**config.mk**
```make
export PLATFORM = ihp-sg13g2
export DESIGN_NAME = req_arbiter16
export DESIGN_NICKNAME = d
export VERILOG_FILES = /design/src/rtl/req_arbiter16.sv
export SDC_FILE = /design/constraint.sdc
export NUM_CORES = 1
export LEC_CHECK = 0
export ABC_AREA = 1
export BUFFER_PORTS_ARGS = -buffer_cell sg13g2_buf_4
export CORE_MARGIN = 30
export CORE_UTILIZATION = 58
export CTS_BUF_LIST = sg13g2_buf_2
export CTS_CLUSTER_DIAMETER = 150
export DETAILED_ROUTE_END_ITERATION = 8
export GPL_ROUTABILITY_DRIVEN = 0
export GPL_TIMING_DRIVEN = 0
export PLACE_DENSITY = 0.8
export REMOVE_ABC_BUFFERS = 1
export SYNTH_ARGS = -nofsm -noshare
export SYNTH_HDL_FRONTEND = slang
export SYNTH_SLANG_ARGS = --single-unit
```
**constraint.sdc**
```tcl
create_clock -name clk -period 4.72 [get_ports clk]
set_input_delay 0.236 -clock clk [delete_from_list [all_inputs] [get_ports clk]]
set_output_delay 0.236 -clock clk [all_outputs]
set_load 0.05 [all_outputs]
```
**src/rtl/req_arbiter16.sv**
```systemverilog
// req_arbiter16: 16-way round-robin arbiter for a single shared resource.
// Optional macro ARB_TIMEOUT_EN adds a BUSY watchdog that aborts via timeout_err.

module req_arbiter16 #(
    parameter int TIMEOUT = 255
) (
    input  logic        clk,
    input  logic        rst,
    input  logic [15:0] req,
    input  logic        res_resp,
    output logic [15:0] gnt,
    output logic [3:0]  sel,
    output logic        res_valid,
    output logic [15:0] done,
    output logic        timeout_err
);

    typedef enum logic [1:0] {
        S_IDLE = 2'd0,
        S_BUSY = 2'd1,
        S_REL  = 2'd2
    } state_t;

    state_t      r_state;
    logic [15:0] r_gnt;
    logic [3:0]  r_sel;
    logic [3:0]  r_ptr;
    logic        r_valid;

    logic [31:0] w_dbl;
    logic [15:0] w_rot;
    logic [3:0]  w_off;
    logic [3:0]  w_idx;
    logic [15:0] w_onehot;
    logic        w_any;

    // Rotate requests so bit 0 is the requester whose turn comes first
    assign w_dbl = {req, req};
    assign w_rot = w_dbl[r_ptr +: 16];

    // Lowest set bit of the rotated vector is the winner offset
    always_comb begin
        w_off = 4'd0;
        for (int i = 15; i >= 0; i--) begin
            if (w_rot[i]) begin
                w_off = 4'(i);
            end
        end
    end

    assign w_idx    = r_ptr + w_off;
    assign w_onehot = 16'd1 << w_idx;
    assign w_any    = |req;

`ifdef ARB_TIMEOUT_EN
    localparam logic [7:0] TO_LAST = 8'(TIMEOUT - 1);

    logic [7:0] r_cnt;
    logic       r_terr;

    assign timeout_err = r_terr;
`else
    assign timeout_err = 1'b0;
`endif

    // Control FSM with registered grant, select and command outputs
    always_ff @(posedge clk) begin
        if (rst) begin
            r_state <= S_IDLE;
            r_gnt   <= 16'd0;
            r_sel   <= 4'd0;
            r_ptr   <= 4'd0;
            r_valid <= 1'b0;
`ifdef ARB_TIMEOUT_EN
            r_cnt   <= 8'd0;
            r_terr  <= 1'b0;
`endif
        end else begin
            case (r_state)
                S_IDLE: begin
`ifdef ARB_TIMEOUT_EN
                    r_terr <= 1'b0;
`endif
                    if (w_any) begin
                        r_state <= S_BUSY;
                        r_gnt   <= w_onehot;
                        r_sel   <= w_idx;
                        r_valid <= 1'b1;
                        r_ptr   <= w_idx + 4'd1;
`ifdef ARB_TIMEOUT_EN
                        r_cnt   <= 8'd0;
`endif
                    end
                end
                S_BUSY: begin
                    if (res_resp) begin
                        r_state <= S_REL;
                        r_gnt   <= 16'd0;
                        r_valid <= 1'b0;
                    end
`ifdef ARB_TIMEOUT_EN
                    else if (r_cnt == TO_LAST) begin
                        r_state <= S_REL;
                        r_gnt   <= 16'd0;
                        r_valid <= 1'b0;
                        r_terr  <= 1'b1;
                        r_cnt   <= r_cnt + 8'd1;
                    end else begin
                        r_cnt   <= r_cnt + 8'd1;
                    end
`endif
                end
                S_REL: begin
`ifdef ARB_TIMEOUT_EN
                    r_terr  <= 1'b0;
`endif
                    r_state <= S_IDLE;
                end
                default: begin
                    r_state <= S_IDLE;
                    r_gnt   <= 16'd0;
                    r_valid <= 1'b0;
                end
            endcase
        end
    end

    assign gnt       = r_gnt;
    assign sel       = r_sel;
    assign res_valid = r_valid;

    // Completion goes straight back to the granted requester
    assign done = (!rst && r_state == S_BUSY && res_resp)
                ? r_gnt : 16'd0;

endmodule

```
**ihp-sg13g2_excerpts/config.mk**
```make
# Excerpt of ihp-sg13g2/config.mk
# A value set with ?= is a default, which the design's own settings replace.
export DONT_USE_CELLS += \
sg13g2_lgcp_1 \
sg13g2_sighold \
sg13g2_slgcp_1 \
sg13g2_dfrbp_2
export IO_PLACER_V ?= Metal2
export IO_PLACER_H ?= Metal3
export MIN_ROUTING_LAYER    ?= Metal2
export MAX_ROUTING_LAYER    ?= Metal5
```
**ihp-sg13g2_excerpts/tech.lef**
```lef
# Excerpt of ihp-sg13g2/lef/sg13g2_tech.lef
LAYER Metal2
  TYPE ROUTING ;
  DIRECTION VERTICAL ;
  PITCH 0.48 ;
  WIDTH 0.20 ;
END Metal2
LAYER Metal3
  TYPE ROUTING ;
  DIRECTION HORIZONTAL ;
  PITCH 0.42 ;
  WIDTH 0.20 ;
END Metal3
LAYER Metal4
  TYPE ROUTING ;
  DIRECTION VERTICAL ;
  PITCH 0.48 ;
  WIDTH 0.20 ;
END Metal4
LAYER Metal5
  TYPE ROUTING ;
  DIRECTION HORIZONTAL ;
  PITCH 0.42 ;
  WIDTH 0.20 ;
END Metal5
# Excerpt of ihp-sg13g2/lef/sg13g2_stdcell.lef
SITE CoreSite
  CLASS CORE ;
  SIZE 0.48 BY 3.78 ;
END CoreSite
```
**ihp-sg13g2_excerpts/setRC.tcl**
```tcl
# Excerpt of ihp-sg13g2/setRC.tcl
# Resistance in kohm and capacitance in pF, per um of wire. Final timing uses extracted values instead.
set_layer_rc -layer Metal2 -resistance 2.53519E-03 -capacitance 1.69121E-04
set_layer_rc -layer Metal3 -resistance 1.54329E-03 -capacitance 1.82832E-04
set_layer_rc -layer Metal4 -resistance 6.31424E-04 -capacitance 1.66454E-04
set_layer_rc -layer Metal5 -resistance 6.84051E-04 -capacitance 8.57431E-05
set_wire_rc -signal -resistance 2.07259E-03 -capacitance 1.73072E-04
set_wire_rc -clock -resistance 2.48603E-03 -capacitance 1.44812E-04
```
**ihp-sg13g2_excerpts/cells.lib**
```liberty
/* Parts of the Liberty data used for synthesis and timing (excerpt, values as in the source).
   Cells: for some kinds of gate, the type with the most instances after synthesis of run 1. Some
   cells of the worst setup path after layout of run 1 are included. Delay tables are given for some
   arcs of that path. The other tables are samples, cut to their first index points. Other cells,
   attributes and tables are omitted. */
/* ihp-sg13g2/lib/sg13g2_stdcell_typ_1p20V_25C.lib */
library (sg13g2_stdcell_typ_1p20V_25C) {
  delay_model : table_lookup;
  capacitive_load_unit (1,pf);
  leakage_power_unit : "1pW";
  time_unit : "1ns";
  voltage_unit : "1V";
  input_threshold_pct_fall : 50;
  input_threshold_pct_rise : 50;
  nom_temperature : 25;
  nom_voltage : 1.2;
  output_threshold_pct_fall : 50;
  output_threshold_pct_rise : 50;
  slew_lower_threshold_pct_fall : 20;
  slew_lower_threshold_pct_rise : 20;
  slew_upper_threshold_pct_fall : 80;
  slew_upper_threshold_pct_rise : 80;
  operating_conditions (sg13g2_stdcell_typ_1p20V_25C) {
    process : 1;
    temperature : 25;
    voltage : 1.2;
  }
  power_lut_template (POWER_7x7ds1) {
    variable_1 : input_transition_time;
    variable_2 : total_output_net_capacitance;
  }
  lu_table_template (TIMING_DELAY_7x7ds1) {
    variable_1 : input_net_transition;
    variable_2 : total_output_net_capacitance;
  }
  power_lut_template (passive_POWER_7x1ds1) {
    variable_1 : input_transition_time;
  }
  cell (sg13g2_a21oi_1) {
    area : 9.072;
    cell_leakage_power : 114.477;
    pin (Y) {
      direction : "output";
      function : "!((A1*A2)+B1)";
    }
    pin (A1) {
      direction : "input";
      capacitance : 0.00301392;
    }
    pin (A2) {
      direction : "input";
      capacitance : 0.00304949;
    }
    pin (B1) {
      direction : "input";
      capacitance : 0.00287829;
    }
  }
  cell (sg13g2_dfrbpq_1) {
    area : 48.9888;
    cell_leakage_power : 510.516;
    pin (Q) {
      direction : "output";
      function : "IQ";
    }
    pin (CLK) {
      direction : "input";
      capacitance : 0.00276968;
      internal_power () {
        rise_power (passive_POWER_7x1ds1) {
          index_1 ("0.0186, 0.0966");
          values ( \
            "0.0110468, 0.0106605" \
          );
        }
      }
    }
    pin (D) {
      direction : "input";
      capacitance : 0.00141962;
    }
    pin (RESET_B) {
      direction : "input";
      capacitance : 0.00508666;
    }
    ff (IQ,IQN) {
      clear : "RESET_B'";
      clocked_on : "CLK";
      next_state : "D";
    }
  }
  cell (sg13g2_nand2_1) {
    area : 7.2576;
    cell_leakage_power : 81.2456;
    pin (Y) {
      direction : "output";
      function : "!(A*B)";
      timing () {
        related_pin : "A";
        timing_sense : negative_unate;
        timing_type : combinational;
        cell_rise (TIMING_DELAY_7x7ds1) {
          index_1 ("0.0186, 0.0966, 0.174, 0.3294, 0.6408, 1.263, 2.5074");
          index_2 ("0.001, 0.0234, 0.039, 0.0648, 0.108, 0.18, 0.3");
          values ( \
            "0.022718, 0.0868603, 0.130096, 0.20142, 0.320847, 0.520133, 0.85146", \
            "0.0437056, 0.129513, 0.174291, 0.246105, 0.365471, 0.565524, 0.89649", \
            "0.0541793, 0.163308, 0.213434, 0.287968, 0.407899, 0.606988, 0.938816", \
            "0.0673349, 0.215685, 0.278617, 0.36541, 0.493274, 0.695091, 1.0268", \
            "0.0822709, 0.29173, 0.37664, 0.49014, 0.644312, 0.865312, 1.20561", \
            "0.0964593, 0.388683, 0.511224, 0.665425, 0.871485, 1.1448, 1.53076", \
            "0.10454, 0.507495, 0.681373, 0.905076, 1.19194, 1.56387, 2.05647" \
          );
        }
      }
      internal_power () {
        related_pin : "B";
        rise_power (POWER_7x7ds1) {
          index_1 ("0.0186, 0.0966");
          index_2 ("0.001, 0.0234, 0.039");
          values ( \
            "0.00191815, 0.00206323, 0.00203896", \
            "0.00176814, 0.00192937, 0.00193448" \
          );
        }
      }
    }
    pin (A) {
      direction : "input";
      capacitance : 0.00288593;
    }
    pin (B) {
      direction : "input";
      capacitance : 0.00297812;
    }
  }
  cell (sg13g2_o21ai_1) {
    area : 9.072;
    cell_leakage_power : 126.64;
    pin (Y) {
      direction : "output";
      function : "!((A1+A2)*B1)";
      timing () {
        related_pin : "A2";
        timing_sense : negative_unate;
        timing_type : combinational;
        cell_rise (TIMING_DELAY_7x7ds1) {
          index_1 ("0.0186, 0.0966, 0.174, 0.3294, 0.6408, 1.263, 2.5074");
          index_2 ("0.001, 0.0234, 0.039, 0.0648, 0.108, 0.18, 0.3");
          values ( \
            "0.0584838, 0.216364, 0.323736, 0.501108, 0.797254, 1.29094, 2.11355", \
            "0.0878974, 0.251992, 0.359716, 0.537206, 0.834034, 1.32767, 2.1505", \
            "0.108542, 0.286795, 0.394957, 0.572486, 0.869307, 1.3633, 2.186", \
            "0.138326, 0.351492, 0.466028, 0.646014, 0.942668, 1.43697, 2.25916", \
            "0.182284, 0.454787, 0.590403, 0.787454, 1.09313, 1.58775, 2.4096", \
            "0.246029, 0.602823, 0.773941, 1.01491, 1.36082, 1.8818, 2.7062", \
            "0.341258, 0.812032, 1.03885, 1.34698, 1.78162, 2.39048, 3.28783" \
          );
        }
      }
    }
    pin (A1) {
      direction : "input";
      capacitance : 0.00337155;
    }
    pin (A2) {
      direction : "input";
      capacitance : 0.0033406;
    }
    pin (B1) {
      direction : "input";
      capacitance : 0.00320963;
    }
  }
}
```
Yosys cells after proc, flatten, opt, wreduce, memory -nomap -nowiden
Index checks and enable logic that the tools add are counted.

storage, ports and cells
  register bits = 27
  output and inout bits = 38
  logic and storage cells = 48

operators by class
  $add $sub $neg = 2
  equal/unequal tests = 4
  shifts and indexed selects = 2
  mux-type cells = 26
  bitwise gates (word level) = 1
  reduce and logical (&&, ||, !) cells = 8

operator list
  kind                  number
  $mux 4                16
  $mux 16               3
  $pmux 16 s3           1
  $shiftx 32x5->16      1
  $reduce_or 16->1      1
  $shl 1x4->16 const A  1
  $add 4x1->4 const B   1
  $add 4x4->4           1
  $mux 2                2
  $ne 2x2->1 const B    2
  $pmux 2 s2            1
  $reduce_and 2->1      2
  $pmux 1 s3            1
  $reduce_and 3->1      1
  $eq 2x1->1 const B    1
  $eq 2x2->1 const B    1
  $logic_and 1x1->1     2
  $logic_not 2->1       1
  $mux 1                2
  $logic_not 1->1       1
  $not 1->1             1

Logic depth before layout (Yosys ltp)
Gate-level depths: netlist of run 1.

  depth in word-level cells = 21
  depth in mapped cells = 33

Worst setup path before layout of run 1
No wires, ideal clock.

  kind = flip-flop to flip-flop
  from = register r_ptr[0]
  to = register r_gnt[9], in the netlist gnt[9]
  setup time = 0.126 ns
  data arrival time = 1.980 ns
  slack = 2.614 ns
  stages on the path, launching flop included = 22
  path buffers = 3
  cells stage by stage = dfrbpq_1 -> buf_8 -> buf_16 -> nand2_1 -> nand3_1 -> and2_1 -> mux2_1 -> nand2b_1 -> o21ai_1 -> nand2_1 -> o21ai_1 -> nand2_1 -> nand2_2 -> nand2_1 -> xnor2_1 -> nand4_1 -> nand3_1 -> nand3_1 -> nand2_2 -> buf_8 -> nand2b_1 -> a21oi_1

between the ends
  cells in the longest elaborated chain, start to end = 21

RTL lines
  what                    RTL line  RTL
  from (decl)             27        logic [3:0] r_ptr;
  from (signal assigned)  89        r_ptr <= w_idx + 4'd1;
  $shiftx 32x5->16        39        assign w_rot = w_dbl[r_ptr +: 16];
  $mux 4 (16 in a row)    45        if (w_rot[i]) begin
  $add 4x4->4 (*)         51        assign w_idx = r_ptr + w_off;
  $shl 1x4->16 (*)        52        assign w_onehot = 16'd1 << w_idx;
  $mux 16 (*)             84        if (w_any) begin
  $pmux 16 s3 (*)         79        case (r_state)
  to (signal assigned)    86        r_gnt <= w_onehot;
  to (decl)               25        logic [15:0] r_gnt;

Mark *: on every way between the ends. The rest lies on a longest branch, timed or not. The select of a mux whose other input is x is not followed.
A chain may end at the register's enable or synchronous reset.

Worst setup path after layout of run 1
  from = register r_ptr[0]
  to = register r_ptr[3]

between the ends
  cells in the longest elaborated chain, start to end = 19

RTL lines
  what                  RTL line
  $shiftx 32x5->16      39
  $mux 4 (16 in a row)  45
  $add 4x4->4 (*)       51
  $add 4x1->4 (*)       89

Mark *: on every way between the ends. The rest lies on a longest branch, timed or not.

Cells and area after synthesis of run 1, for the excerpt's cell types
cells by type
  cell                           number  total area (um2)
  nand2_1                        102     740.3
  dfrbpq_1                       27      1,322.7
  a21oi_1                        26      235.9
  o21ai_1                        20      181.4
  types not in the excerpt (25)  208     1,992.2
  all cells                      383     4,472.5

Worst setup path after layout of run 1, arc by arc
With extracted wires. A load is pins plus wire; the timer also models wire resistance, so a delay can differ from the table's value at that load.

launch
  kind = flip-flop to flip-flop
  launch clock arrival = 0.2072 ns

arc by arc
  cell            arc       edges         wire delay to the input (ns)  input transition (ns)  load (pF)  cell delay (ns)
  dfrbpq_1        CLK to Q  rise to rise  0.0000                        0.0783                 0.0034     0.1920
  buf_1           A to X    rise to rise  0.0000                        0.0257                 0.0303     0.1375
  buf_1           A to X    rise to rise  0.0004                        0.1292                 0.0538     0.2428
  inv_4           A to Y    rise to fall  0.0009                        0.2237                 0.0147     0.0614
  buf_1           A to X    fall to fall  0.0002                        0.0454                 0.0350     0.1454
  nand2_1         A to Y    fall to rise  0.0002                        0.1136                 0.0072     0.0711
  nand3_1         A to Y    rise to fall  0.0000                        0.0549                 0.0141     0.1385
  nand3_1         B to Y    fall to rise  0.0002                        0.1439                 0.0041     0.0788
  nand2_1         B to Y    rise to fall  0.0000                        0.0570                 0.0123     0.0969
  o21ai_1         A2 to Y   fall to rise  0.0002                        0.0848                 0.0094     0.1445
  and2_1          B to X    rise to rise  0.0001                        0.1300                 0.0082     0.1335
  a21oi_1         A1 to Y   rise to fall  0.0001                        0.0474                 0.0040     0.0635
  [2 not listed]  -         -             -                             -                      -          -
  nand2_2         A to Y    fall to rise  0.0001                        0.0683                 0.0088     0.0461
  nand2_1         A to Y    rise to fall  0.0001                        0.0363                 0.0063     0.0586
  xnor2_1         B to Y    fall to rise  0.0000                        0.0502                 0.0086     0.1046
  nand4_1         D to Y    rise to fall  0.0001                        0.1092                 0.0128     0.2080
  nand3_1         A to Y    fall to rise  0.0001                        0.1834                 0.0078     0.0944
  nand3_1         A to Y    rise to fall  0.0001                        0.0732                 0.0260     0.2215
  nand2_2         B to Y    fall to rise  0.0002                        0.2303                 0.0076     0.0846
  buf_1           A to X    rise to rise  0.0001                        0.0633                 0.0380     0.1752
  nand2_1         A to Y    rise to fall  0.0001                        0.1600                 0.0076     0.1022
  nand2_1         A to Y    fall to rise  0.0000                        0.0762                 0.0034     0.0467
  nor2_1          B to Y    rise to fall  0.0000                        0.0352                 0.0033     0.0322
  nor2b_1         A to Y    fall to rise  0.0000                        0.0297                 0.0019     0.0438

end of the path
  data arrival time = 3.1122 ns
  required time = 4.8147 ns
  slack = 1.7024 ns

==> impl_table.tex, run 1 <==
\begin{tabular}{lr}
\hline
Metric & Value \\
\hline
\multicolumn{2}{l}{\textbf{Outcome}} \\
Outcome & complete, no violations \\
\multicolumn{2}{l}{\textbf{Power and ir drop}} \\
Cell Pwr Density & 214 mW/mm\^{}2 \\
Worst voltage drop across the vdd grid & 3800 uV \\
Leakage power total & 159 nW \\
\multicolumn{2}{l}{\textbf{Logic synthesis}} \\
Mapped Area & 0.00447 sq mm \\
Top cells by area in the synthesized netlist & sg13g2\_dfrbpq\_1 (30\%), sg13g2\_nand3\_1 (17\%), sg13g2\_nand2\_1 (17\%), sg13g2\_a21oi\_1 (5.3\%), sg13g2\_nand2\_2 (4.9\%) \\
Main flop type after synthesis & sg13g2\_dfrbpq\_1 \\
Top post-synthesis cells by count & sg13g2\_nand2\_1 (102), sg13g2\_nand3\_1 (82), sg13g2\_dfrbpq\_1 (27), sg13g2\_a21oi\_1 (26) \\
Share of the synthesized area in the top cell type & 0.296 \\
Sequential area share after synthesis & 0.296 \\
Yosys warnings & 1 \\
Most repeated cell in the gate-level netlist after synthesis & sg13g2\_nand2\_1 \\
Synth cell types & 29 \\
Cell taking the most area after synthesis & sg13g2\_dfrbpq\_1 \\
Total of flip-flops plus latches after synthesis & 27 \\
Mean Syn Cell Area & 11.7 sq um \\
Number of cells produced by synthesis & 383 \\
\multicolumn{2}{l}{\textbf{Timing}} \\
Final-report setup violation count & 0 \\
Post-route minimum period & 3020 ps \\
Number of max-fanout violations in the final report & 0 \\
Worst hold slack after final layout & 204 ps \\
Setup Total Neg Slack & 0 ps \\
Relative slew slack & 0.900 \\
Final Max Slew Viols & 0 \\
Worst-Margin Slew & 250 ps \\
Number of endpoints with negative hold slack in the final report & 0 \\
Final clock period utilization by the worst path & 0.639 \\
Final worst clock skew & 6.31 ps \\
Setup repair after global routing missed its margin & false \\
Highest clock rate & 331 MHz \\
\multicolumn{2}{l}{\textbf{Final layout}} \\
Area delta synth->final & 22.5\% \\
Post-layout net count & 503 \\
Fraction of final layout cells with drive strength greater than 1 & 0.176 \\
Count of antenna diodes in the layout & 0 \\
\multicolumn{2}{l}{\textbf{Worst setup path}} \\
Worst Setup Start Kind & flop \\
Cell at the slowest stage of the critical path & sg13g2\_buf\_1 \\
Largest fanout of any net on the critical path & 8 \\
Reg2Reg Setup Slack & 1700 ps \\
Data required time of the critical path & 4810 ps \\
Delay contributed by the slowest stage of the critical path & 240 ps \\
Crit-path most repeated cell & sg13g2\_nand2\_1 \\
Origin of the critical flop-to-flop path & r\_ptr[0] \\
Classification of the worst setup path & flop to flop \\
Critical Path End Type & flop \\
Capture point of the worst reg-to-reg path & r\_ptr[3] \\
Data arrival time of the critical path & 3110 ps \\
Worst r2r path cells & 25 \\
\multicolumn{2}{l}{\textbf{Die}} \\
Area of the die & 0.0218 sq mm \\
FP Rows & 23 \\
Area of the placeable core & 0.00760 sq mm \\
Tap cell count & 0 \\
Height of the chip & 148 um \\
I/O Pins & 57 \\
Effective utilization at floorplan & 0.589 \\
Horizontal die dimension & 148 um \\
\multicolumn{2}{l}{\textbf{CTS}} \\
Longest Clk Path Bufs & 2 \\
Insertion delay of the later-clocked pin in the worst-skew pair & 210 ps \\
Post-CTS setup repair buffer count & 0 \\
Sinks on Clock Net & 27 \\
H-tree depth & 2 \\
Clock edge transition at the registers on the reported setup and hold paths & 80 ps \\
TritonCTS buffer count & 5 \\
Cts hold-fix bufs & 0 \\
Buffer type at the clock tree root & sg13g2\_buf\_2 \\
TritonCTS clock tree & done \\
Post-CTS Resized & 0 \\
\multicolumn{2}{l}{\textbf{Hold path}} \\
Destination of the worst hold path & r\_state[1] \\
Origin of the worst min-delay path & res\_resp \\
Hold Path Class & input pin to flop \\
Hold Crit Depth & 3 \\
\multicolumn{2}{l}{\textbf{Detailed routing}} \\
Amount of wire on Metal4 after detailed routing & 242 um \\
DRC & 0 \\
Routed Metal2 length & 5.45 mm \\
Number of antenna-violating nets in the routed design & 0 \\
Starting DRT DRC Count & 182 \\
Wire length on Metal3 & 4.83 mm \\
Vias/cell & 5.62 \\
Via count & 2715 \\
Post-detailed-route wirelength per cell & 21.8 um \\
WL final & 10.5 mm \\
Number of search-and-repair iterations in the first detailed-routing pass & 4 \\
\multicolumn{2}{l}{\textbf{Global route}} \\
Number of global-route vias before repair & 2785 \\
Pin count of the biggest net entering global routing & 9 \\
GR Overflow Total & 0 \\
Wire length of the first global-routing pass & 16.9 mm \\
Total Routing Usage GR & 0.0660 \\
Initial antenna violation count & 0 \\
\multicolumn{2}{l}{\textbf{Job}} \\
Maxcap violations & 0 \\
\multicolumn{2}{l}{\textbf{Place}} \\
Detailed Place HPWL & 8.99 mm \\
PortBufs & 55 \\
\hline
\end{tabular}
==> through the flow <==
| stage | instance area [sq um] | util | cells | power [mW] | setup WS, ps |
|---|---|---|---|---|---|
| 3_3_place_gp | 5200 | 0.685 | 446 | 1.06 | 1870 |
| 2_1_floorplan | 4400 | - | 391 | 0.906 | 2380 |
| 3_5_place_dp | 5430 | 0.715 | 477 | 1.10 | 1780 |
| 5_1_grt | 5480 | 0.721 | 483 | 1.26 | 1370 |
| 6_report | 5480 | 0.721 | 483 | 1.17 | 1700 |
| 4_1_cts | 5480 | 0.721 | 483 | 1.17 | 1740 |
==> worst max-delay path, delay by kind of cell, from the launching register on <==
family / cells / cell delay (ps)
compound gates: 3 / 290
xor+xnor: 1 / 100
flops: 1 / 190
buf+inv: 5 / 770
simple gates: 16 / 1540
==> routing by layer <==
metal / vias to the layer above / part of all wire / track usage
Metal4: 0 / 0.023 / 0
Metal1: 1457 / - / -
Metal2: 1213 / 0.52 / 0.160
Metal5: - / 0 / 0
Metal3: 45 / 0.46 / 0.109
==> placed cells by master (no fill, tap or decap), drive strengths merged <==
cell	Yosys	final
nand2	122	122
buf	18	91
nand3	82	82
dfrbpq	27	27
tiehi	1	27
a21oi	26	26
o21ai	20	20
nor2b	20	20
nor2	18	18
inv	16	17
and2	9	9
nand2b	8	8
nor4	4	4
xnor2	3	3
nand4	2	2
mux2	2	2
or2	2	2
xor2	1	1
nor3	1	1
tielo	1	1
==> state kept, by name, indices dropped and copies added (netlist names) <==
| name | count |
|---|---|
| sel | 4 |
| res_valid | 1 |
| r_state | 2 |
| r_ptr | 4 |
| gnt | 16 |
==> worst max-delay path by stage <==
| stage | startpoint | endpoint | slack, ps | cells past startpoint |
|---|---|---|---|---|
| 5_1_grt | r_ptr[0] | r_ptr[3] | 1370 | 25 |
| 6_report | r_ptr[0] | r_ptr[3] | 1700 | 25 |
| 4_1_cts | r_ptr[0] | r_ptr[3] | 1740 | 25 |
| 3_5_place_dp | r_ptr[0] | r_ptr[3] | 1780 | 25 |
| 2_1_floorplan | r_ptr[0] | r_ptr[3] | 2380 | 21 |
| 3_3_place_gp | r_ptr[0] | r_ptr[3] | 1870 | 21 |
==> layout make-up <==
class | instances | area (sq um)
tie | 28 | 203
inverter | 16 | 96.2
sequential | 27 | 1320
clock buffer | 5 | 45.4
clock inverter | 1 | 5.44
multi-input combinational | 320 | 2780
fill | 398 | 2120
timing repair buffer | 86 | 1020
==> power by group <==
| part | internal, mW | switching [mW] |
|---|---|---|
| Sequential | 0.361 | 0.0156 |
| Combinational | 0.260 | 0.466 |
| Clock | 0.0221 | 0.0476 |
| Total | 0.643 | 0.529 |
==> cell families (layout without fill, tap and decap cells) <==
family	after synthesis	in the layout	synth area share
compound gates	46	46	0.0933
xor+xnor	4	4	0.0130
buf+inv	34	108	0.0791
flops	27	27	0.296
mux	2	2	0.00811
other cells	2	28	0.00325
simple gates	268	268	0.508
(Power assumes the default switching activity.)
==> run 2: changes to the inputs <==
--- a/config.mk
+++ b/config.mk
@@ -5,16 +5,16 @@
 export SDC_FILE = /design/constraint.sdc
 export NUM_CORES = 1
 export LEC_CHECK = 0
-export ABC_AREA = 1
+export ABC_AREA = 0
 export BUFFER_PORTS_ARGS = -buffer_cell sg13g2_buf_4
 export CORE_MARGIN = 30
-export CORE_UTILIZATION = 58
+export CORE_UTILIZATION = 53
 export CTS_BUF_LIST = sg13g2_buf_2
 export CTS_CLUSTER_DIAMETER = 150
 export DETAILED_ROUTE_END_ITERATION = 8
 export GPL_ROUTABILITY_DRIVEN = 0
 export GPL_TIMING_DRIVEN = 0
-export PLACE_DENSITY = 0.8
+export PLACE_DENSITY = 0.76
 export REMOVE_ABC_BUFFERS = 1
 export SYNTH_ARGS = -nofsm -noshare
 export SYNTH_HDL_FRONTEND = slang
==> constraint.sdc (replaced) <==
create_clock -name clk -period 2.7 [get_ports clk]
set_input_delay 0.135 -clock clk [delete_from_list [all_inputs] [get_ports clk]]
set_output_delay 0.135 -clock clk [all_outputs]
set_load 0.05 [all_outputs]
==> run 2 against run 1 <==
Compared with the run above: via count shrank 2.7%; register-to-register slack lost 1600 ps; die area grew 11%; clock power grew 75%; clock-buffer cell count is the same; first-iteration DRC count shrank 10%; utilization shrank 4.4 points.
==> impl_table.tex, run 2 <==
\begin{tabular}{lr}
\hline
Metric & Value \\
\hline
\multicolumn{2}{l}{\textbf{Outcome}} \\
Outcome & complete, no violations \\
\multicolumn{2}{l}{\textbf{Detailed routing}} \\
Number of search-and-repair iterations in the first detailed-routing pass & 4 \\
DRC & 0 \\
WL final & 11.4 mm \\
Number of antenna-violating nets in the routed design & 0 \\
Starting DRT DRC Count & 163 \\
Vias/cell & 6.19 \\
Via count & 2642 \\
Post-detailed-route wirelength per cell & 26.6 um \\
\multicolumn{2}{l}{\textbf{Timing}} \\
Final-report setup violation count & 0 \\
Final worst clock skew & 8.47 ps \\
Relative slew slack & 0.890 \\
Number of endpoints with negative hold slack in the final report & 0 \\
Post-route worst setup slack & 132 ps \\
Final clock period utilization by the worst path & 0.951 \\
Final Max Slew Viols & 0 \\
Post-route minimum period & 2570 ps \\
Highest clock rate & 389 MHz \\
Setup Total Neg Slack & 0 ps \\
Number of max-fanout violations in the final report & 0 \\
Setup repair after global routing missed its margin & true \\
Worst-Margin Slew & 276 ps \\
\multicolumn{2}{l}{\textbf{Global route}} \\
GR Overflow Total & 0 \\
Metal4 Resource Use GR & 0 \\
Total Routing Usage GR & 0.0615 \\
Metal3 GRT Util & 0.0959 \\
Global-route Metal2 utilization & 0.157 \\
Wire length of the first global-routing pass & 17.2 mm \\
Gr busiest metal & Metal2 \\
Number of global-route vias before repair & 2659 \\
Initial antenna violation count & 0 \\
Pin count of the biggest net entering global routing & 9 \\
\multicolumn{2}{l}{\textbf{CTS}} \\
Buffer type at the clock tree root & sg13g2\_buf\_2 \\
Sinks on Clock Net & 27 \\
Clock edge transition at the registers on the reported setup and hold paths & 80 ps \\
Longest Clk Path Bufs & 2 \\
Cts hold-fix bufs & 0 \\
TritonCTS clock tree & done \\
Insertion delay of the later-clocked pin in the worst-skew pair & 210 ps \\
H-tree depth & 2 \\
TritonCTS buffer count & 5 \\
\multicolumn{2}{l}{\textbf{Final layout}} \\
Area delta synth->final & 25.9\% \\
Seq. cell area & 0.00132 sq mm \\
Count of antenna diodes in the layout & 0 \\
Most common cell after layout, fill and taps aside & sg13g2\_buf\_4 \\
Layout fillers & 467 \\
Commonest cells after routing, fill and taps aside & sg13g2\_buf\_4 (59), sg13g2\_buf\_1 (40), sg13g2\_nand2\_1 (30) \\
Utilization after layout & 0.677 \\
Number of flip-flops under the largest register name & 16 \\
Post-layout net count & 447 \\
Area used by multi-input combinational logic & 0.00316 sq mm \\
Fraction of final layout cells with drive strength greater than 1 & 0.239 \\
\multicolumn{2}{l}{\textbf{Power and ir drop}} \\
Relative contribution of combinational cells to total power & 0.671 \\
Fraction of power spent switching nets & 0.396 \\
Cell-internal power & 1.47 mW \\
Leakage power total & 218 nW \\
Total Power & 2.43 mW \\
NetSw & 0.963 mW \\
Worst voltage drop across the vdd grid & 6940 uV \\
Cell Pwr Density & 400 mW/mm\^{}2 \\
Relative contribution of the clock network to total power & 0.050 \\
Reg power frac & 0.278 \\
\multicolumn{2}{l}{\textbf{Die}} \\
I/O Pins & 57 \\
Horizontal die dimension & 155 um \\
FP Rows & 25 \\
Area of the placeable core & 0.00898 sq mm \\
Area of the die & 0.0242 sq mm \\
Tap cell count & 0 \\
Effective utilization at floorplan & 0.538 \\
Height of the chip & 155 um \\
\multicolumn{2}{l}{\textbf{Logic synthesis}} \\
Sequential area share after synthesis & 0.274 \\
Top cells by area in the synthesized netlist & sg13g2\_dfrbpq\_1 (27\%), sg13g2\_mux4\_1 (13\%), sg13g2\_mux2\_2 (5.8\%), sg13g2\_mux2\_1 (5.6\%), sg13g2\_o21ai\_1 (5.3\%) \\
Most repeated cell in the gate-level netlist after synthesis & sg13g2\_nand2\_1 \\
Share of the synthesized area in the top cell type & 0.274 \\
Number of cells produced by synthesis & 305 \\
Cell taking the most area after synthesis & sg13g2\_dfrbpq\_1 \\
Mean Syn Cell Area & 15.8 sq um \\
Main flop type after synthesis & sg13g2\_dfrbpq\_1 \\
Top post-synthesis cells by count & sg13g2\_nand2\_1 (31), sg13g2\_o21ai\_1 (28), sg13g2\_dfrbpq\_1 (27), sg13g2\_and2\_1 (20) \\
Total of flip-flops plus latches after synthesis & 27 \\
Mapped Area & 0.00483 sq mm \\
Synth cell types & 41 \\
Yosys warnings & 1 \\
\multicolumn{2}{l}{\textbf{Worst setup path}} \\
Cell at the slowest stage of the critical path & sg13g2\_a21oi\_1 \\
Reg2Reg Setup Slack & 130 ps \\
Origin of the critical flop-to-flop path & r\_ptr[0] \\
Destination of the critical timing path & gnt[2] \\
Cell depth of the worst setup path & 15 \\
Setup crit start & r\_ptr[0] \\
Family of cells with the greatest summed delay on the critical path & simple AND/OR/NAND/NOR gates \\
Data required time of the critical path & 2780 ps \\
Capture point of the worst reg-to-reg path & gnt[2] \\
Sequence of cells on the critical path & buf\_1, buf\_4, buf\_8, mux2\_2, buf\_1, nor4\_1, or4\_1, a21o\_1, nand3\_1, a21oi\_1, xnor2\_1, xor2\_1, buf\_1, or3\_1, o21ai\_1 \\
Critical Path End Type & flop \\
Largest fanout of any net on the critical path & 8 \\
Worst r2r path cells & 15 \\
Delay contributed by the slowest stage of the critical path & 250 ps \\
Crit-path most repeated cell & sg13g2\_buf\_1 \\
Sum of buffers and inverters on the critical path & 5 \\
Classification of the worst setup path & flop to flop \\
Worst Setup Start Kind & flop \\
Data arrival time of the critical path & 2650 ps \\
\multicolumn{2}{l}{\textbf{Place}} \\
PortBufs & 55 \\
Worst slack, placed & -369 ps \\
Detailed Place HPWL & 9.08 mm \\
\multicolumn{2}{l}{\textbf{Hold path}} \\
Origin of the worst min-delay path & res\_resp \\
Hold Path Class & input pin to flop \\
\multicolumn{2}{l}{\textbf{Job}} \\
Maxcap violations & 0 \\
\hline
\end{tabular}
==> run 2: cell types whose count changed in the layout (fill, tap and decap cells not counted), sizes merged, moves of 7 or more <==
cell	before	now
nor3	1	15
nor2b	20	6
buf	91	113
a21oi	26	17
nand2	122	32
inv	17	10
o21ai	20	28
nand3	82	11
mux2	2	29
mux4	0	17
and2	9	20
or3	0	8
==> run 2: cell families after synthesis <==
logic type,synth area share
AOI/OAI and AO/OA,0.114
and+or+nand+nor,0.263
buffers and inverters,0.0706
other,0.00300
DFF,0.274
xor gates and xnor gates,0.0270
muxes,0.248
==> run 2: worst min-delay path, cell delays in order <==
cell,delay (ps)
sg13g2_buf_4,70
sg13g2_nand2_1,70
sg13g2_o21ai_1,50
sg13g2_nor3_1,30
==> run 2: through the flow <==
stage	instance area, sq um	std cells	hold WS [ps]
floorplan	4730	313	188
global placement	5530	368	286
detailed placement	5750	398	294
CTS	5900	413	154
global route	6080	427	145
finish	6080	427	157
==> run 2: power groups by stage <==
| stage | clock network (mW) | logic (mW) | registers (mW) |
|---|---|---|---|
| 3_5_place_dp | 0 | 1.44 | 0.689 |
| 3_3_place_gp | 0 | 1.28 | 0.781 |
| 6_report | 0.122 | 1.63 | 0.676 |
| 2_1_floorplan | 0 | 0.947 | 0.842 |
| 4_1_cts | 0.124 | 1.51 | 0.676 |
| 5_1_grt | 0.138 | 1.76 | 0.680 |
==> run 2: layer usage <==
layer   vias to the layer above  wire (um)  share of wire
Metal1                     1368          -              -
Metal3                       71       4850           0.43
Metal4                        0        379          0.033
Metal2                     1203       6140           0.54
Metal5                        -          0              0
==> run 2: final cells by class <==
| type | count | area share |
|---|---|---|
| Multi-Input combinational cell | 249 | 0.520 |
| Sequential cell | 27 | 0.218 |
| Timing Repair Buffer | 108 | 0.212 |
| Tie cell | 28 | 0.0334 |
| Inverter | 9 | 0.00865 |
| Clock buffer | 5 | 0.00746 |
| Clock inverter | 1 | 0.000895 |
==> run 2: how the worst min path moves through the flow <==
stage | endpoint | slack (ps) | cells after the start
3_3_place_gp | gnt[8] | 290 | 2
4_1_cts | r_state[0] | 150 | 4
3_5_place_dp | gnt[6] | 290 | 2
5_1_grt | r_state[0] | 140 | 4
2_1_floorplan | r_ptr[0] | 190 | 1
6_report | r_state[0] | 160 | 4
==> run 2: repair_timing <==
action                                  4_1_cts  5_1_grt
endpoints found under the setup margin       19       20
setup buffers                                 9       15
pin swaps                                     2        8
resized for setup                            10       13
endpoints found under the hold margin         0        0
==> run 3: changes to the inputs <==
--- a/config.mk
+++ b/config.mk
@@ -15,7 +15,6 @@
 export GPL_ROUTABILITY_DRIVEN = 0
 export GPL_TIMING_DRIVEN = 0
 export PLACE_DENSITY = 0.76
-export REMOVE_ABC_BUFFERS = 1
 export SYNTH_ARGS = -nofsm -noshare
 export SYNTH_HDL_FRONTEND = slang
 export SYNTH_SLANG_ARGS = --single-unit
==> run 3 against run 2 <==
Compared with the run above: setup slack improved by 41 ps; clock power about the same; sequential power rose by 1%; first-iteration DRC count fell by 5.5%.
==> impl_table.tex, run 3 (same netlist as run 2, synthesis figures left out) <==
\begin{tabular}{lr}
\hline
Metric & Value \\
\hline
\multicolumn{2}{l}{\textbf{Worst setup path}} \\
Origin of the critical flop-to-flop path & r\_ptr[0] \\
Data arrival time of the critical path & 2610 ps \\
Data required time of the critical path & 2780 ps \\
Sum of buffers and inverters on the critical path & 4 \\
Critical Path End Type & flop \\
Reg2Reg Setup Slack & 170 ps \\
Worst Setup Start Kind & flop \\
Cell at the slowest stage of the critical path & sg13g2\_xnor2\_1 \\
Delay contributed by the slowest stage of the critical path & 320 ps \\
Worst r2r path cells & 15 \\
Classification of the worst setup path & flop to flop \\
Family of cells with the greatest summed delay on the critical path & multiplexers \\
Sequence of cells on the critical path & buf\_16, buf\_8, buf\_2, mux4\_1, buf\_1, mux2\_1, nor3\_1, a21oi\_1, a21oi\_1, o21ai\_1, a21oi\_2, xnor2\_1, mux2\_1, or3\_1, o21ai\_1 \\
Capture point of the worst reg-to-reg path & gnt[12] \\
Largest fanout of any net on the critical path & 8 \\
\multicolumn{2}{l}{\textbf{Final layout}} \\
Layout fillers & 455 \\
Area delta synth->final & 28.1\% \\
Number of flip-flops under the largest register name & 16 \\
Commonest cells after routing, fill and taps aside & sg13g2\_buf\_4 (63), sg13g2\_buf\_1 (32), sg13g2\_nand2\_1 (30) \\
Post-layout net count & 446 \\
Post-route design area & 0.00619 sq mm \\
Count of antenna diodes in the layout & 0 \\
Utilization after layout & 0.689 \\
Fraction of final layout cells with drive strength greater than 1 & 0.254 \\
Most common cell after layout, fill and taps aside & sg13g2\_buf\_4 \\
\multicolumn{2}{l}{\textbf{Power and ir drop}} \\
Cell Pwr Density & 394 mW/mm\^{}2 \\
Leakage power total & 217 nW \\
Worst voltage drop across the vdd grid & 6960 uV \\
\multicolumn{2}{l}{\textbf{Timing}} \\
Number of max-fanout violations in the final report & 0 \\
Highest clock rate & 396 MHz \\
Post-route minimum period & 2530 ps \\
Number of endpoints with negative hold slack in the final report & 0 \\
Setup repair after global routing missed its margin & true \\
Worst hold slack after final layout & 164 ps \\
Worst-Margin Slew & 579 ps \\
Final-report setup violation count & 0 \\
Final Max Slew Viols & 0 \\
Final worst clock skew & 16.2 ps \\
Final clock period utilization by the worst path & 0.936 \\
Relative slew slack & 0.769 \\
\multicolumn{2}{l}{\textbf{Die}} \\
Area of the die & 0.0242 sq mm \\
FP Rows & 25 \\
Tap cell count & 0 \\
I/O Pins & 57 \\
Height of the chip & 155 um \\
Area of the placeable core & 0.00898 sq mm \\
Effective utilization at floorplan & 0.538 \\
Horizontal die dimension & 155 um \\
\multicolumn{2}{l}{\textbf{Global route}} \\
Wire length of the first global-routing pass & 17.5 mm \\
Initial antenna violation count & 0 \\
GR Overflow Total & 0 \\
Total Routing Usage GR & 0.0628 \\
Number of global-route vias before repair & 2682 \\
Pin count of the biggest net entering global routing & 9 \\
\multicolumn{2}{l}{\textbf{Detailed routing}} \\
Starting DRT DRC Count & 154 \\
Vias/cell & 6.10 \\
Number of antenna-violating nets in the routed design & 0 \\
WL final & 11.2 mm \\
Via count & 2600 \\
Number of search-and-repair iterations in the first detailed-routing pass & 4 \\
Post-detailed-route wirelength per cell & 26.4 um \\
DRC & 0 \\
\multicolumn{2}{l}{\textbf{Hold path}} \\
Hold Crit Depth & 4 \\
Destination of the worst hold path & res\_valid \\
Origin of the worst min-delay path & res\_resp \\
Hold Path Class & input pin to flop \\
\multicolumn{2}{l}{\textbf{CTS}} \\
Buffer type at the clock tree root & sg13g2\_buf\_2 \\
Sinks on Clock Net & 27 \\
Insertion delay of the later-clocked pin in the worst-skew pair & 220 ps \\
Clock edge transition at the registers on the reported setup and hold paths & 80 ps \\
TritonCTS clock tree & done \\
H-tree depth & 2 \\
Cts hold-fix bufs & 0 \\
Longest Clk Path Bufs & 2 \\
TritonCTS buffer count & 5 \\
\multicolumn{2}{l}{\textbf{Outcome}} \\
Outcome & complete, no violations \\
\multicolumn{2}{l}{\textbf{Place}} \\
Detailed Place HPWL & 9.28 mm \\
DP Area & 0.00592 sq mm \\
PortBufs & 54 \\
\multicolumn{2}{l}{\textbf{Job}} \\
Maxcap violations & 0 \\
\hline
\end{tabular}
[run 3: changes by cell type in the layout (fill, tap and decap cells not counted), moves of 2 or more]
cell           delta
sg13g2_buf_1      -8
sg13g2_buf_16     +3
sg13g2_buf_4      +4
sg13g2_buf_8      -2
[run 3: layer usage]
layer   part of all wire  wire [um]  track usage  vias to the layer above
Metal4            0.0093        104            0                        2
Metal1                 -          -            -                     1366
Metal5            0.0015         17            0                        -
Metal3              0.45       5090        0.104                       30
Metal2              0.54       6030        0.152                     1202
[run 3: cell type report]
cell class | instances | area, sq um | share of cell area
Inverter | 9 | 52.6 | 0.00850
Clock inverter | 1 | 5.44 | 0.000880
Multi-Input combinational cell | 249 | 3160 | 0.510
Sequential cell | 27 | 1330 | 0.214
Timing Repair Buffer | 90 | 1160 | 0.187
Tie cell | 28 | 203 | 0.0328
Buffer | 17 | 243 | 0.0393
Clock buffer | 5 | 45.4 | 0.00733
[run 3: what timing repair did]
action,4_1_cts,5_1_grt
setup endpoints to repair,21,20
gates resized for setup,7,11
pin swaps,6,7
setup buffers,9,11
[run 3: metrics by stage]
step	cells	total power [mW]	worst slack [ps]	setup TNS, ps
3_3_place_gp	385	2.16	70.5	0
6_report	426	2.44	173	0
4_1_cts	416	2.37	1.32	0
3_5_place_dp	401	2.21	-549	-9590
5_1_grt	426	2.58	-21.6	-42.9
2_1_floorplan	331	1.87	503	0
[run 3: worst max path at each step]
stage / end / slack (ps) / depth (start not counted) / startpoint
after floorplan: sel[3] / 500 / 13 / r_ptr[0]
after global placement: sel[3] / 70 / 13 / r_ptr[0]
after detailed placement: gnt[6] / -550 / 15 / r_ptr[0]
after CTS: gnt[10] / 1 / 17 / r_ptr[0]
after global routing: gnt[13] / -20 / 14 / r_ptr[0]
final: gnt[12] / 170 / 15 / r_ptr[0]
[run 3: tightest hold or removal path: cells and delay by family]
| family | cells | cell delay, ps |
|---|---|---|
| AND/OR/NAND/NOR | 2 | 80 |
| buffers and inverters | 1 | 70 |
| AO/OA/AOI/OAI | 1 | 70 |
[run 3: power by group]
group          switching (mW)  internal [mW]
registers              0.0386          0.648
logic                   0.836          0.792
clock network          0.0850         0.0386
